--- config.mk ---
export PLATFORM = asap7
export DESIGN_NAME = adc_scan_sequencer
export DESIGN_NICKNAME = d
export VERILOG_FILES = /design/src/rtl/adc_seq_pkg.sv /design/src/rtl/adc_clk_div.sv /design/src/rtl/adc_scan_sequencer.sv
export SDC_FILE = /design/constraint.sdc
export NUM_CORES = 1
export LEC_CHECK = 0
export BUFFER_PORTS_ARGS = -buffer_cell BUFx2_ASAP7_75t_R
export CAP_MARGIN = 40
export CORE_MARGIN = 1.5
export CORE_UTILIZATION = 53
export CORNER = WC
export CTS_CLUSTER_SIZE = 8
export DETAILED_ROUTE_END_ITERATION = 7
export GPL_TIMING_DRIVEN = 0
export PLACE_DENSITY = 0.8
export SYNTH_ARGS = -nofsm -noshare
export SYNTH_HDL_FRONTEND = slang
export SYNTH_SLANG_ARGS = --single-unit
--- constraint.sdc ---
# times in ps, capacitances in fF
create_clock -name clock -period 490 [get_ports clock]
set_clock_uncertainty 5 [all_clocks]
set_input_delay 73.5 -clock clock [delete_from_list [all_inputs] [get_ports clock]]
set_output_delay 73.5 -clock clock [all_outputs]
set_load 3 [all_outputs]
--- src/rtl/adc_seq_pkg.sv ---
// Shared types and helpers for the ADC scan sequencer: FSM states, channel count,
// round-robin pick and byte-lane access into the packed per-channel registers.
package adc_seq_pkg;

    localparam int NUM_CH = 4;
    localparam int CH_W   = $clog2(NUM_CH);

    typedef enum logic [2:0] {
        IDLE, SELECT, LATCH, START, WAIT_LO, WAIT_HI, READ, COMMIT
    } state_t;

    function automatic logic [4:0] lane_lsb(input logic [CH_W-1:0] ch);
        return {ch, 3'b000};
    endfunction

    function automatic logic [7:0] lane_get(input logic [NUM_CH*8-1:0] v,
                                            input logic [CH_W-1:0] ch);
        return v[lane_lsb(ch) +: 8];
    endfunction

    // First enabled channel at or after ptr, wrapping; scanned high-to-low so the
    // smallest offset is the one left standing.
    function automatic logic [CH_W-1:0] next_chan(input logic [NUM_CH-1:0] en,
                                                  input logic [CH_W-1:0] ptr);
        logic [CH_W-1:0] pick;
        pick = ptr;
        for (int i = NUM_CH - 1; i >= 0; i--) begin
            if (en[ptr + CH_W'(i)]) pick = ptr + CH_W'(i);
        end
        return pick;
    endfunction

endpackage

--- src/rtl/adc_clk_div.sv ---
// Free-running divider: adc_clock toggles every CLK_DIV clock cycles.
// Output registered; first toggle CLK_DIV cycles after reset; no backpressure.
module adc_clk_div #(
    parameter int CLK_DIV = 25
) (
    input  logic clock,
    input  logic reset,
    output logic adc_clock
);

    localparam int CW = (CLK_DIV > 1) ? $clog2(CLK_DIV) : 1;
    localparam logic [CW-1:0] LAST = CW'(CLK_DIV - 1);

    logic [CW-1:0] cnt;

    always_ff @(posedge clock) begin
        if (reset) begin
            cnt       <= '0;
            adc_clock <= 1'b0;
        end else if (cnt == LAST) begin
            cnt       <= '0;
            adc_clock <= ~adc_clock;
        end else begin
            cnt <= cnt + CW'(1);
        end
    end

endmodule

--- src/rtl/adc_scan_sequencer.sv ---
// Round-robin ADC0809 scan: drives ale/start/oe handshake, keeps latest and max per channel.
// Commit 4*SETUP_CYC + eoc wait + 3 cycles after leaving IDLE; no backpressure, eoc waits time out.
module adc_scan_sequencer
    import adc_seq_pkg::*;
#(
    parameter int CLK_DIV     = 25,
    parameter int SETUP_CYC   = 4,
    parameter int EOC_TIMEOUT = 20000
) (
    input  logic                clock,
    input  logic                reset,
    input  logic                eoc,
    input  logic [7:0]          adc_data,
    input  logic [NUM_CH-1:0]   chan_en,
    input  logic                max_clr,
    output logic                adc_clock,
    output logic [2:0]          address,
    output logic                ale,
    output logic                start,
    output logic                oe,
    output logic                sample_valid,
    output logic [CH_W-1:0]     sample_chan,
    output logic [7:0]          sample_data,
    output logic [NUM_CH*8-1:0] out_reg,
    output logic [NUM_CH*8-1:0] out_max,
    output logic                timeout_err
);

    localparam int SCW = (SETUP_CYC > 1) ? $clog2(SETUP_CYC) : 1;
    localparam int TCW = (EOC_TIMEOUT > 1) ? $clog2(EOC_TIMEOUT) : 1;
    localparam logic [SCW-1:0] SC_LAST = SCW'(SETUP_CYC - 1);
    localparam logic [TCW-1:0] TO_LAST = TCW'(EOC_TIMEOUT - 1);

    state_t          state;
    logic            eoc_meta;
    logic            eoc_sync;
    logic [SCW-1:0]  phase_cnt;
    logic [TCW-1:0]  wait_cnt;
    logic [CH_W-1:0] ch;
    logic [CH_W-1:0] ptr;
    logic [CH_W-1:0] nxt_ch;
    logic            phase_done;

    assign nxt_ch     = next_chan(chan_en, ptr);
    assign phase_done = (phase_cnt == SC_LAST);

    adc_clk_div #(.CLK_DIV(CLK_DIV)) u_clk_div (
        .clock     (clock),
        .reset     (reset),
        .adc_clock (adc_clock)
    );

    always_ff @(posedge clock) begin
        if (reset) begin
            state        <= IDLE;
            eoc_meta     <= 1'b0;
            eoc_sync     <= 1'b0;
            phase_cnt    <= '0;
            wait_cnt     <= '0;
            ch           <= '0;
            ptr          <= '0;
            address      <= '0;
            ale          <= 1'b0;
            start        <= 1'b0;
            oe           <= 1'b0;
            sample_valid <= 1'b0;
            sample_chan  <= '0;
            sample_data  <= '0;
            out_reg      <= '0;
            out_max      <= '0;
            timeout_err  <= 1'b0;
        end else begin
            eoc_meta     <= eoc;
            eoc_sync     <= eoc_meta;
            sample_valid <= 1'b0;
            if (max_clr) out_max <= '0;

            case (state)
                IDLE: begin
                    if (chan_en != '0) begin
                        ch        <= nxt_ch;
                        address   <= {1'b0, nxt_ch};
                        phase_cnt <= '0;
                        state     <= SELECT;
                    end
                end
                SELECT: begin
                    if (phase_done) begin
                        phase_cnt <= '0;
                        ale       <= 1'b1;
                        state     <= LATCH;
                    end else begin
                        phase_cnt <= phase_cnt + SCW'(1);
                    end
                end
                LATCH: begin
                    if (phase_done) begin
                        phase_cnt <= '0;
                        start     <= 1'b1;
                        state     <= START;
                    end else begin
                        phase_cnt <= phase_cnt + SCW'(1);
                    end
                end
                START: begin
                    if (phase_done) begin
                        phase_cnt <= '0;
                        ale       <= 1'b0;
                        start     <= 1'b0;
                        wait_cnt  <= '0;
                        state     <= WAIT_LO;
                    end else begin
                        phase_cnt <= phase_cnt + SCW'(1);
                    end
                end
                WAIT_LO: begin
                    if (!eoc_sync) begin
                        wait_cnt <= '0;
                        state    <= WAIT_HI;
                    end else if (wait_cnt == TO_LAST) begin
                        timeout_err <= 1'b1;
                        ptr         <= ch + CH_W'(1);
                        state       <= IDLE;
                    end else begin
                        wait_cnt <= wait_cnt + TCW'(1);
                    end
                end
                WAIT_HI: begin
                    if (eoc_sync) begin
                        phase_cnt <= '0;
                        oe        <= 1'b1;
                        state     <= READ;
                    end else if (wait_cnt == TO_LAST) begin
                        timeout_err <= 1'b1;
                        ptr         <= ch + CH_W'(1);
                        state       <= IDLE;
                    end else begin
                        wait_cnt <= wait_cnt + TCW'(1);
                    end
                end
                READ: begin
                    if (phase_done) begin
                        oe           <= 1'b0;
                        sample_valid <= 1'b1;
                        sample_chan  <= ch;
                        sample_data  <= adc_data;
                        state        <= COMMIT;
                    end else begin
                        phase_cnt <= phase_cnt + SCW'(1);
                    end
                end
                COMMIT: begin
                    out_reg[lane_lsb(ch) +: 8] <= sample_data;
                    // A coincident max_clr leaves the whole max bank cleared.
                    if (!max_clr && (sample_data > lane_get(out_max, ch)))
                        out_max[lane_lsb(ch) +: 8] <= sample_data;
                    ptr   <= ch + CH_W'(1);
                    state <= IDLE;
                end
                default: state <= IDLE;
            endcase
        end
    end

endmodule

After elaboration in Yosys (flattened, before gate mapping)
Index checks and enable logic that the tools add are counted.
Word-level totals
  flip-flop bits (word level): 111
  input port bits: 16
  output and inout port bits: 83
  word-level logic and storage cells: 131
Operators by class
  $add $sub $neg: 8
  $lt $le $gt $ge: 5
  equality and inequality tests: 19
  shifts and indexed selects: 3
  multiplexer cells: 52
  bitwise operators: 2
  reduce and logical (&&, ||, !) cells: 24
Operator list (count)
  32-bit two-way mux: 4
  32-bit bitwise mux: 2
  15-bit two-way mux: 4
  15-bit case mux with 3 select lines: 1
  8-bit by 7-bit variable shift with 32-bit output, first input constant: 1
  32-bit by 6-bit variable part select with 8-bit output: 1
  8-bit by 7-bit variable part select with 32-bit output: 1
  3-bit two-way mux: 8
  3-bit case mux with 8 select lines: 1
  2-bit two-way mux: 11
  2-bit != test, second input constant: 9
  3-bit AND reduction: 6
  15-bit by 1-bit adder with 15-bit output, second input constant: 1
  15-bit == test, second input constant: 1
  3-bit == test, second input constant: 4
  2-bit by 3-bit < comparator with 1-bit output, second input constant: 4
  1-bit two-way mux: 11
  1-bit binary-select mux with 2-bit select: 4
  8-bit greater-than comparator: 1
  1-bit case mux with 2 select lines: 4
  2-bit case mux with 4 select lines: 1
  2-bit nonzero test: 4
  4-bit nonzero test: 2
  5-bit negator with 7-bit output: 1
  other kinds (18): 26

Depth between registers and ports, before layout
Gate-level depths: netlist (run 1).
  word-level depth: 7
  gate-level depth with buffers: 11
  depth with buffers taken out: 8

Modules after synthesis
A second synthesis (run 1) with hierarchy kept.
Unflattened totals
  cells, all modules: 734
  area, all modules: 87.990 sq um
Modules (own cells, without submodules)
  adc_scan_sequencer: instances 1, cells each 698, area an instance 83.193 sq um, seq. area each 30.618 sq um
  adc_clk_div: instances 1, cells each 36, area an instance 4.797 sq um, seq. area each 1.750 sq um

Least setup slack after synthesis (run 1)
Ideal clock, no wire load.
  path kind: register -> register
  start point: register address[1] (netlist name)
  end point: register out_max[10]
  library setup time: 29.8 ps
  data arrival time: 530.4 ps
  data required time: 455.2 ps
  path slack: -75.1 ps
  stages on the path, launching flop included: 11
  buffers on the path: 2
  clock period less this slack: 565.1 ps
  path through: DFFHQNx1 BUFx3 NAND2x1 OA211x2 AO21x1 XNOR2x2 AND5x1 AOI22x1 BUFx3 OR3x1 OAI21x1
RTL lines
  end signal, assigned by index: line adc_scan_sequencer.sv:156  | out_max[lane_lsb(ch) +: 8] <= sample_data;
  end, declared: line adc_scan_sequencer.sv:25  | output logic [NUM_CH*8-1:0] out_max,

==> results of run 1 <==
==> report_power, final <==
part / switching [mW] / internal, mW
Clock: 0.0710 / 0.0607
Sequential: 0.00233 / 0.215
Combinational: 0.0847 / 0.0880
==> metrics by stage <==
stage / std cells / cell area (um2)
3_5_place_dp: 938 / 98.46
2_1_floorplan: 748 / 88.72
3_3_place_gp: 938 / 98.46
6_report: 997 / 107.0
5_1_grt: 997 / 107.0
4_1_cts: 993 / 106.1
==> worst max-delay path by stage <==
stage / startpoint / endpoint / slack [ps] / cells past startpoint
3_5_place_dp: address[0]$_SDFFE_PP0P_ / out_max[14]$_SDFF_PP0_ / -112 / 10
3_3_place_gp: address[0]$_SDFFE_PP0P_ / out_max[20]$_SDFF_PP0_ / -106 / 10
4_1_cts: address[1]$_SDFFE_PP0P_ / out_max[6]$_SDFF_PP0_ / -60 / 13
2_1_floorplan: address[1]$_SDFFE_PP0P_ / out_max[10]$_SDFF_PP0_ / -67 / 10
6_report: address[1]$_SDFFE_PP0P_ / out_max[6]$_SDFF_PP0_ / -72 / 13
5_1_grt: address[1]$_SDFFE_PP0P_ / out_max[3]$_SDFF_PP0_ / -86 / 13
==> synth_stat cells, types with 3 or more instances <==
master,instances
NOR2x2,4
NOR2x1,19
INVx1,102
BUFx3,5
NAND2x1,67
OAI21x1,46
OA211x2,64
XNOR2x2,9
BUFx2,91
AND2x2,23
OA21x2,14
DFFHQNx1,111
OR3x1,96
AO221x1,3
OR4x1,9
AOI21x1,4
AND4x1,7
OR2x2,10
XOR2x2,6
AND3x1,12
AO21x1,23
==> worst min-delay path: cells and delay by family <==
family | cells | cell delay, ps
buffers and inverters | 1 | 27
AND/OR/NAND/NOR | 2 | 48
==> per-layer routing <==
layer / wire (um) / vias to the layer above / GRT usage (%)
M1: - / 2746 / -
M2: 791 / 3733 / 23.89
M4: 265 / 53 / 2.451
M3: 953 / 514 / 18.62
M6: 0 / 0 / 0
M7: 0 / - / 0
M5: 52 / 2 / 2.084
==> area by class of cell <==
class                      count  area [um2]  share of cell area (%)
sequential                   111       32.37                   30.26
inverter                     104       4.622                   4.321
multi-input combinational    434       45.02                   42.09
tie                            1     0.04374                 0.04089
clock buffer                  14       1.910                   1.786
tap                           94       2.741                   2.563
clock inverter                 2      0.2041                  0.1908
buffer                        96       8.486                   7.933
timing repair buffer         141       11.56                   10.81
==> what timing repair did <==
action / in CTS / in global routing
resized for setup: 53 / 12
setup buffers: 35 / 6
gates cloned: 5 / 0
setup endpoints to repair: 42 / 45
pin swaps: 30 / 16
hold buffers: 1 / 0
hold endpoints to repair: 1 / 0
==> cell families (layout without fill, tap and decap cells) <==
kind of cell / after synthesis / in the layout / synth area share, %
other: 1 / 1 / 0.04940
buffers and inverters: 202 / 357 / 13.49
and+or+nand+nor: 255 / 255 / 26.18
DFF: 111 / 111 / 36.56
AOI/OAI and AO/OA: 164 / 164 / 21.01
xor gates and xnor gates: 15 / 15 / 2.717
==> flow_metrics.env, run 1 <==
export IMPL_layout_common_cells="BUFx2 (199), DFFHQNx1 (111), INVx1 (101)"
export IMPL_r2r_start="address[1]$_SDFFE_PP0P_"
export IMPL_worstMarginPinSlew_ps=132.4
export IMPL_fin_crit_sh_pct=114.6
export IMPL_grt_pass1_wl_mm=3.141
export IMPL_power_leakage_nw=1690
export IMPL_cts_tree="done"
export IMPL_r2r_cells=13
export IMPL_timing_critical_path_required_ps=563
export IMPL_vias=7048
export IMPL_synth_avg_cell_area_um2=0.1184
export IMPL_synth_warnings=1
export IMPL_rsz0062_at_grt="true"
export IMPL_finalSetupViolations=33
export IMPL_rows=47
export IMPL_mostFrequentLayoutCell="BUFx2"
export IMPL_pre_cts_slack_ps=-111.7
export IMPL_path_common_cell="BUFx6f"
export IMPL_synth_cell_type_count=34
export IMPL_route_detailed_drc=0
export IMPL_dp_hpwl_mm=1.433
export IMPL_drt_wl_total_mm=2.063
export IMPL_min_to="wait_cnt[4]$_SDFFE_PP0P_"
export IMPL_crit_path_max_fanout=8
export IMPL_layout_drive_gt1_share_pct=44.30
export IMPL_cts_sinks=111
export IMPL_syn_to_final_growth_pct=20.80
export IMPL_slew_headroom_pct=58.63
export IMPL_max_cap_violations=0
export IMPL_io_pins=99
export IMPL_hold_path_class="in2reg"
export IMPL_utilization_pct=65.31
export IMPL_fillers=830
export IMPL_async_flop_share_pct=0
export IMPL_cp_cell_sequence="BUFx6f -> BUFx6f -> AND2x2 -> AO21x1 -> OA22x2 -> AND2x2 -> AND5x2 -> AOI22x1 -> BUFx6f -> BUFx6f -> NOR2x2 -> BUFx6f -> OAI21x1"
export IMPL_vias_per_cell=7.069
export IMPL_max_freq_ghz=1.780
export IMPL_place_gp_congestion=0.5644
export IMPL_synthCells=748
export IMPL_port_buffers=96
export IMPL_die_w_um=15.93
export IMPL_clockBufferDepth=2
export IMPL_totalPowerFinal_mw=0.5230
export IMPL_critPathBufInv=5
export IMPL_seq_area_frac_synth_pct=36.56
export IMPL_cpMaxStageDelayCell="DFFHQNx1"
export IMPL_die_y_um=15.93
export IMPL_ys_seq_elements=111
export IMPL_grt_overflow_total=0
export IMPL_dominantRegCellSynth="DFFHQNx1"
export IMPL_synth_nets=764
export IMPL_path_class="reg2reg"
export IMPL_critPathMaxStageDelay_ps=90
export IMPL_cts_buffers=9
export IMPL_netlist_top_cells_area="DFFHQNx1 (37%), OR3x1 (9.5%), OA211x2 (8.4%), BUFx2 (7.5%), NAND2x1 (6.6%)"
export IMPL_wl_per_cell_um=2.069
export IMPL_grt_total_usage_pct=9.669
export IMPL_hold_viol_final=0
export IMPL_grt_max_degree=18
export IMPL_finalSetupTns_ps=-2217
export IMPL_violations="setup timing"
export IMPL_synth_top_cell_by_area="DFFHQNx1"
export IMPL_cp_arrival_ps=634
export IMPL_powerDensity_mw_per_mm2=4890
export IMPL_path_delay_family="buffers and inverters"
export IMPL_clock_latency_ps=101
export IMPL_grt_pass1_vias=6227
export IMPL_yosysTopAreaCellShare_pct=36.56
export IMPL_first_iter_violations=132
export IMPL_hold_path_depth=3
export IMPL_r2r_setup_slack_ps=-72
export IMPL_clk_pin_slew_ps=50
export IMPL_status="finished, violations left"
export IMPL_core_um2=163.8
export IMPL_ant_nets=0
export IMPL_r2r_end="out_max[6]$_SDFF_PP0_"
export IMPL_htree_levels=3
export IMPL_finalCriticalPeriod_ps=561.8
export IMPL_fin_ws_ps=-71.75
export IMPL_nNetsFinal=914
export IMPL_die_area_um2=253.6
export IMPL_hold_slack_ps=17.30
export IMPL_antenna_cells=0
export IMPL_peakVddDrop_mv=2.192
export IMPL_dr_pass1_iters=3
export IMPL_endpoint_kind="register"
export IMPL_syn_area_um2=88.54
export IMPL_start_util_pct=54.06
export IMPL_hold_start="reset"
export IMPL_cts_root_buffer="BUFx4"
export IMPL_startpoint_type="register"
export IMPL_drv_slew=0
Note: power is estimated with default switching activity, not from simulation.
==> inputs of run 2 (changes only) <==
- CORE_UTILIZATION: 53 -> 49
- PLACE_DENSITY: 0.8 -> 0.72
- clock period: 490 -> 655 ps (I/O delays scaled with it)
==> run 2 against run 1 <==
The run now ends clean. Design area is 5.6% lower. Clock power is 33% lower. Utilization is 8.3 points lower. Largest cell class unchanged. Sequential cell count stayed put. Routed wire length is 2.8% lower. Non-clock buffer count is 43 lower. Sequential share of layout area is 1.8 points higher. Combinational power is 49% lower. Via count is 2.6% lower. Sequential power is 25% lower. Register-to-register slack better by 91 ps. Critical path depth is 3 lower.
==> flow_metrics.env, run 2 (same netlist as run 1, synthesis figures left out) <==
export IMPL_status="complete, no violations"
export IMPL_drv_slew=0
export IMPL_place_area_um2=98.40
export IMPL_cts_sinks=111
export IMPL_powerDensity_mw_per_mm2=3377
export IMPL_crit_path_end="out_max[13]$_SDFF_PP0_"
export IMPL_cts_tree="done"
export IMPL_hold_slack_ps=14.52
export IMPL_post_route_cell_area_um2=101.0
export IMPL_layout_drive_gt1_share_pct=40.00
export IMPL_dp_hpwl_mm=1.535
export IMPL_mostFrequentLayoutCell="BUFx2"
export IMPL_timing_critical_path_required_ps=725
export IMPL_antenna_cells=0
export IMPL_htree_levels=3
export IMPL_first_iter_violations=159
export IMPL_path_delay_family="compound AO/OA/AOI/OAI gates"
export IMPL_critPathBufInv=3
export IMPL_fin_crit_sh_pct=97.01
export IMPL_r2r_setup_slack_ps=20
export IMPL_finalSetupViolations=0
export IMPL_clk_pin_slew_ps=53
export IMPL_cpMaxStageDelayCell="DFFHQNx1"
export IMPL_r2r_end="out_max[13]$_SDFF_PP0_"
export IMPL_post_cts_setup_buffers=0
export IMPL_final_cells=958
export IMPL_grt_util_m2_pct=21.46
export IMPL_ant_nets=0
export IMPL_cts_hold_buf=0
export IMPL_cp_depth=10
export IMPL_cts_root_buffer="BUFx4"
export IMPL_path_class="reg2reg"
export IMPL_ctsResizeCount=0
export IMPL_startpoint_type="register"
export IMPL_use_m3_pct=17.93
export IMPL_combPwrFrac_pct=26.2
export IMPL_clock_power_share_pct=25.9
export IMPL_port_buffers=96
export IMPL_grt_total_usage_pct=9.007
export IMPL_die_y_um=16.44
export IMPL_io_pins=99
export IMPL_hold_viol_final=0
export IMPL_slew_headroom_pct=43.48
export IMPL_cp_startpoint="address[1]$_SDFFE_PP0P_"
export IMPL_r2r_cells=10
export IMPL_hold_path_class="in2reg"
export IMPL_nNetsFinal=871
export IMPL_rows=49
export IMPL_power_share_switching_pct=34.03
export IMPL_grt_max_degree=22
export IMPL_clockBufferDepth=2
export IMPL_die_w_um=16.44
export IMPL_start_util_pct=49.98
export IMPL_p_int_mw=0.2235
export IMPL_max_freq_ghz=1.574
export IMPL_r2r_start="address[1]$_SDFFE_PP0P_"
export IMPL_layout_common_cells="BUFx2 (187), DFFHQNx1 (111), INVx1 (102)"
export IMPL_core_um2=177.2
export IMPL_place_gp_congestion=0.5664
export IMPL_finalSetupTns_ps=0
export IMPL_power_leakage_nw=1515
export IMPL_power_frac_seq_pct=47.9
export IMPL_grt_pass1_wl_mm=3.138
export IMPL_drt_wl_total_mm=2.006
export IMPL_cp_arrival_ps=706
export IMPL_crit_path_max_fanout=10
export IMPL_dr_pass1_iters=4
export IMPL_grt_pass1_vias=6156
export IMPL_grt_overflow_total=0
export IMPL_peakVddDrop_mv=1.300
export IMPL_critPathMaxStageDelay_ps=102
export IMPL_power_switching_mw=0.1161
export IMPL_vias=6865
export IMPL_die_area_um2=270.3
export IMPL_rsz0062_at_grt="false"
export IMPL_path_common_cell="BUFx3"
export IMPL_seq_area_um2=32.37
export IMPL_wl_per_cell_um=2.094
export IMPL_worstMarginPinSlew_ps=180.9
export IMPL_route_detailed_drc=0
export IMPL_syn_to_final_growth_pct=14.08
export IMPL_multi_input_area_um2=44.19
export IMPL_finalCriticalPeriod_ps=635.4
export IMPL_vias_per_cell=7.166
export IMPL_grt_use_m4_pct=2.623
export IMPL_placedCellCount=942
export IMPL_cts_buffers=9
export IMPL_cp_cell_sequence="BUFx3 -> BUFx2 -> OA211x2 -> OA21x2 -> AO221x1 -> NAND2x1 -> AOI22x1 -> BUFx3 -> OR3x1 -> OAI21x1"
export IMPL_max_cap_violations=0
export IMPL_fillers=950
export IMPL_endpoint_kind="register"
export IMPL_clock_latency_ps=104
export IMPL_busiest_layer="M2"
[run 2: per-stage QoR]
| step | setup WS, ps | utilization [%] | power (mW) |
|---|---|---|---|
| 3_3_place_gp | 41.29 | 55.54 | 0.2573 |
| 2_1_floorplan | 89.85 | - | 0.2450 |
| 6_report | 19.59 | 57.01 | 0.3411 |
| 5_1_grt | 4.424 | 57.01 | 0.3504 |
| 3_5_place_dp | 37.31 | 55.54 | 0.2583 |
| 4_1_cts | 23.41 | 57.01 | 0.3410 |
[run 2: worst min-delay path by stage]
stage                     cells past startpoint                 from             endpoint
after global placement                        1  eoc_meta$_SDFF_PP0_  eoc_sync$_SDFF_PP0_
after detailed placement                      1  eoc_meta$_SDFF_PP0_  eoc_sync$_SDFF_PP0_
final                                         2                  eoc  eoc_meta$_SDFF_PP0_
after floorplan                               1  eoc_meta$_SDFF_PP0_  eoc_sync$_SDFF_PP0_
after global routing                          2                  eoc  eoc_meta$_SDFF_PP0_
after CTS                                     2                  eoc  eoc_meta$_SDFF_PP0_
[run 2: metal layers]
layer,vias to the layer above,part of all wire (%),routed length (um)
M5,0,2.7,54
M4,61,11,227
M3,476,47,945
M2,3668,39,778
M6,0,0,0
M1,2660,-,-
M7,-,0,0
[run 2: worst register-to-register path, stage delays in order (launching register included)]
cell	delay (ps)
DFFHQNx1	102
BUFx3	56
BUFx2	59
OA211x2	67
OA21x2	40
AO221x1	47
NAND2x1	27
AOI22x1	67
BUFx3	70
OR3x1	54
OAI21x1	15
[run 2: power groups by stage]
stage | clock, mW | combinational, mW | sequential (mW)
finish | 0.0883 | 0.0894 | 0.163
CTS | 0.0893 | 0.0883 | 0.163
detailed placement | 0 | 0.0880 | 0.170
global route | 0.0939 | 0.0929 | 0.164
global placement | 0 | 0.0870 | 0.170
floorplan | 0 | 0.0750 | 0.170
[run 2: layout make-up]
class                      instances  share of cell area [%]
timing repair buffer              96                   6.928
clock buffer                       9                  0.9094
buffer                            98                   7.289
clock inverter                     7                   1.674
tap                               98                   2.829
tie                                1                 0.04330
multi-input combinational        434                   43.75
sequential                       111                   32.04
inverter                         104                   4.532
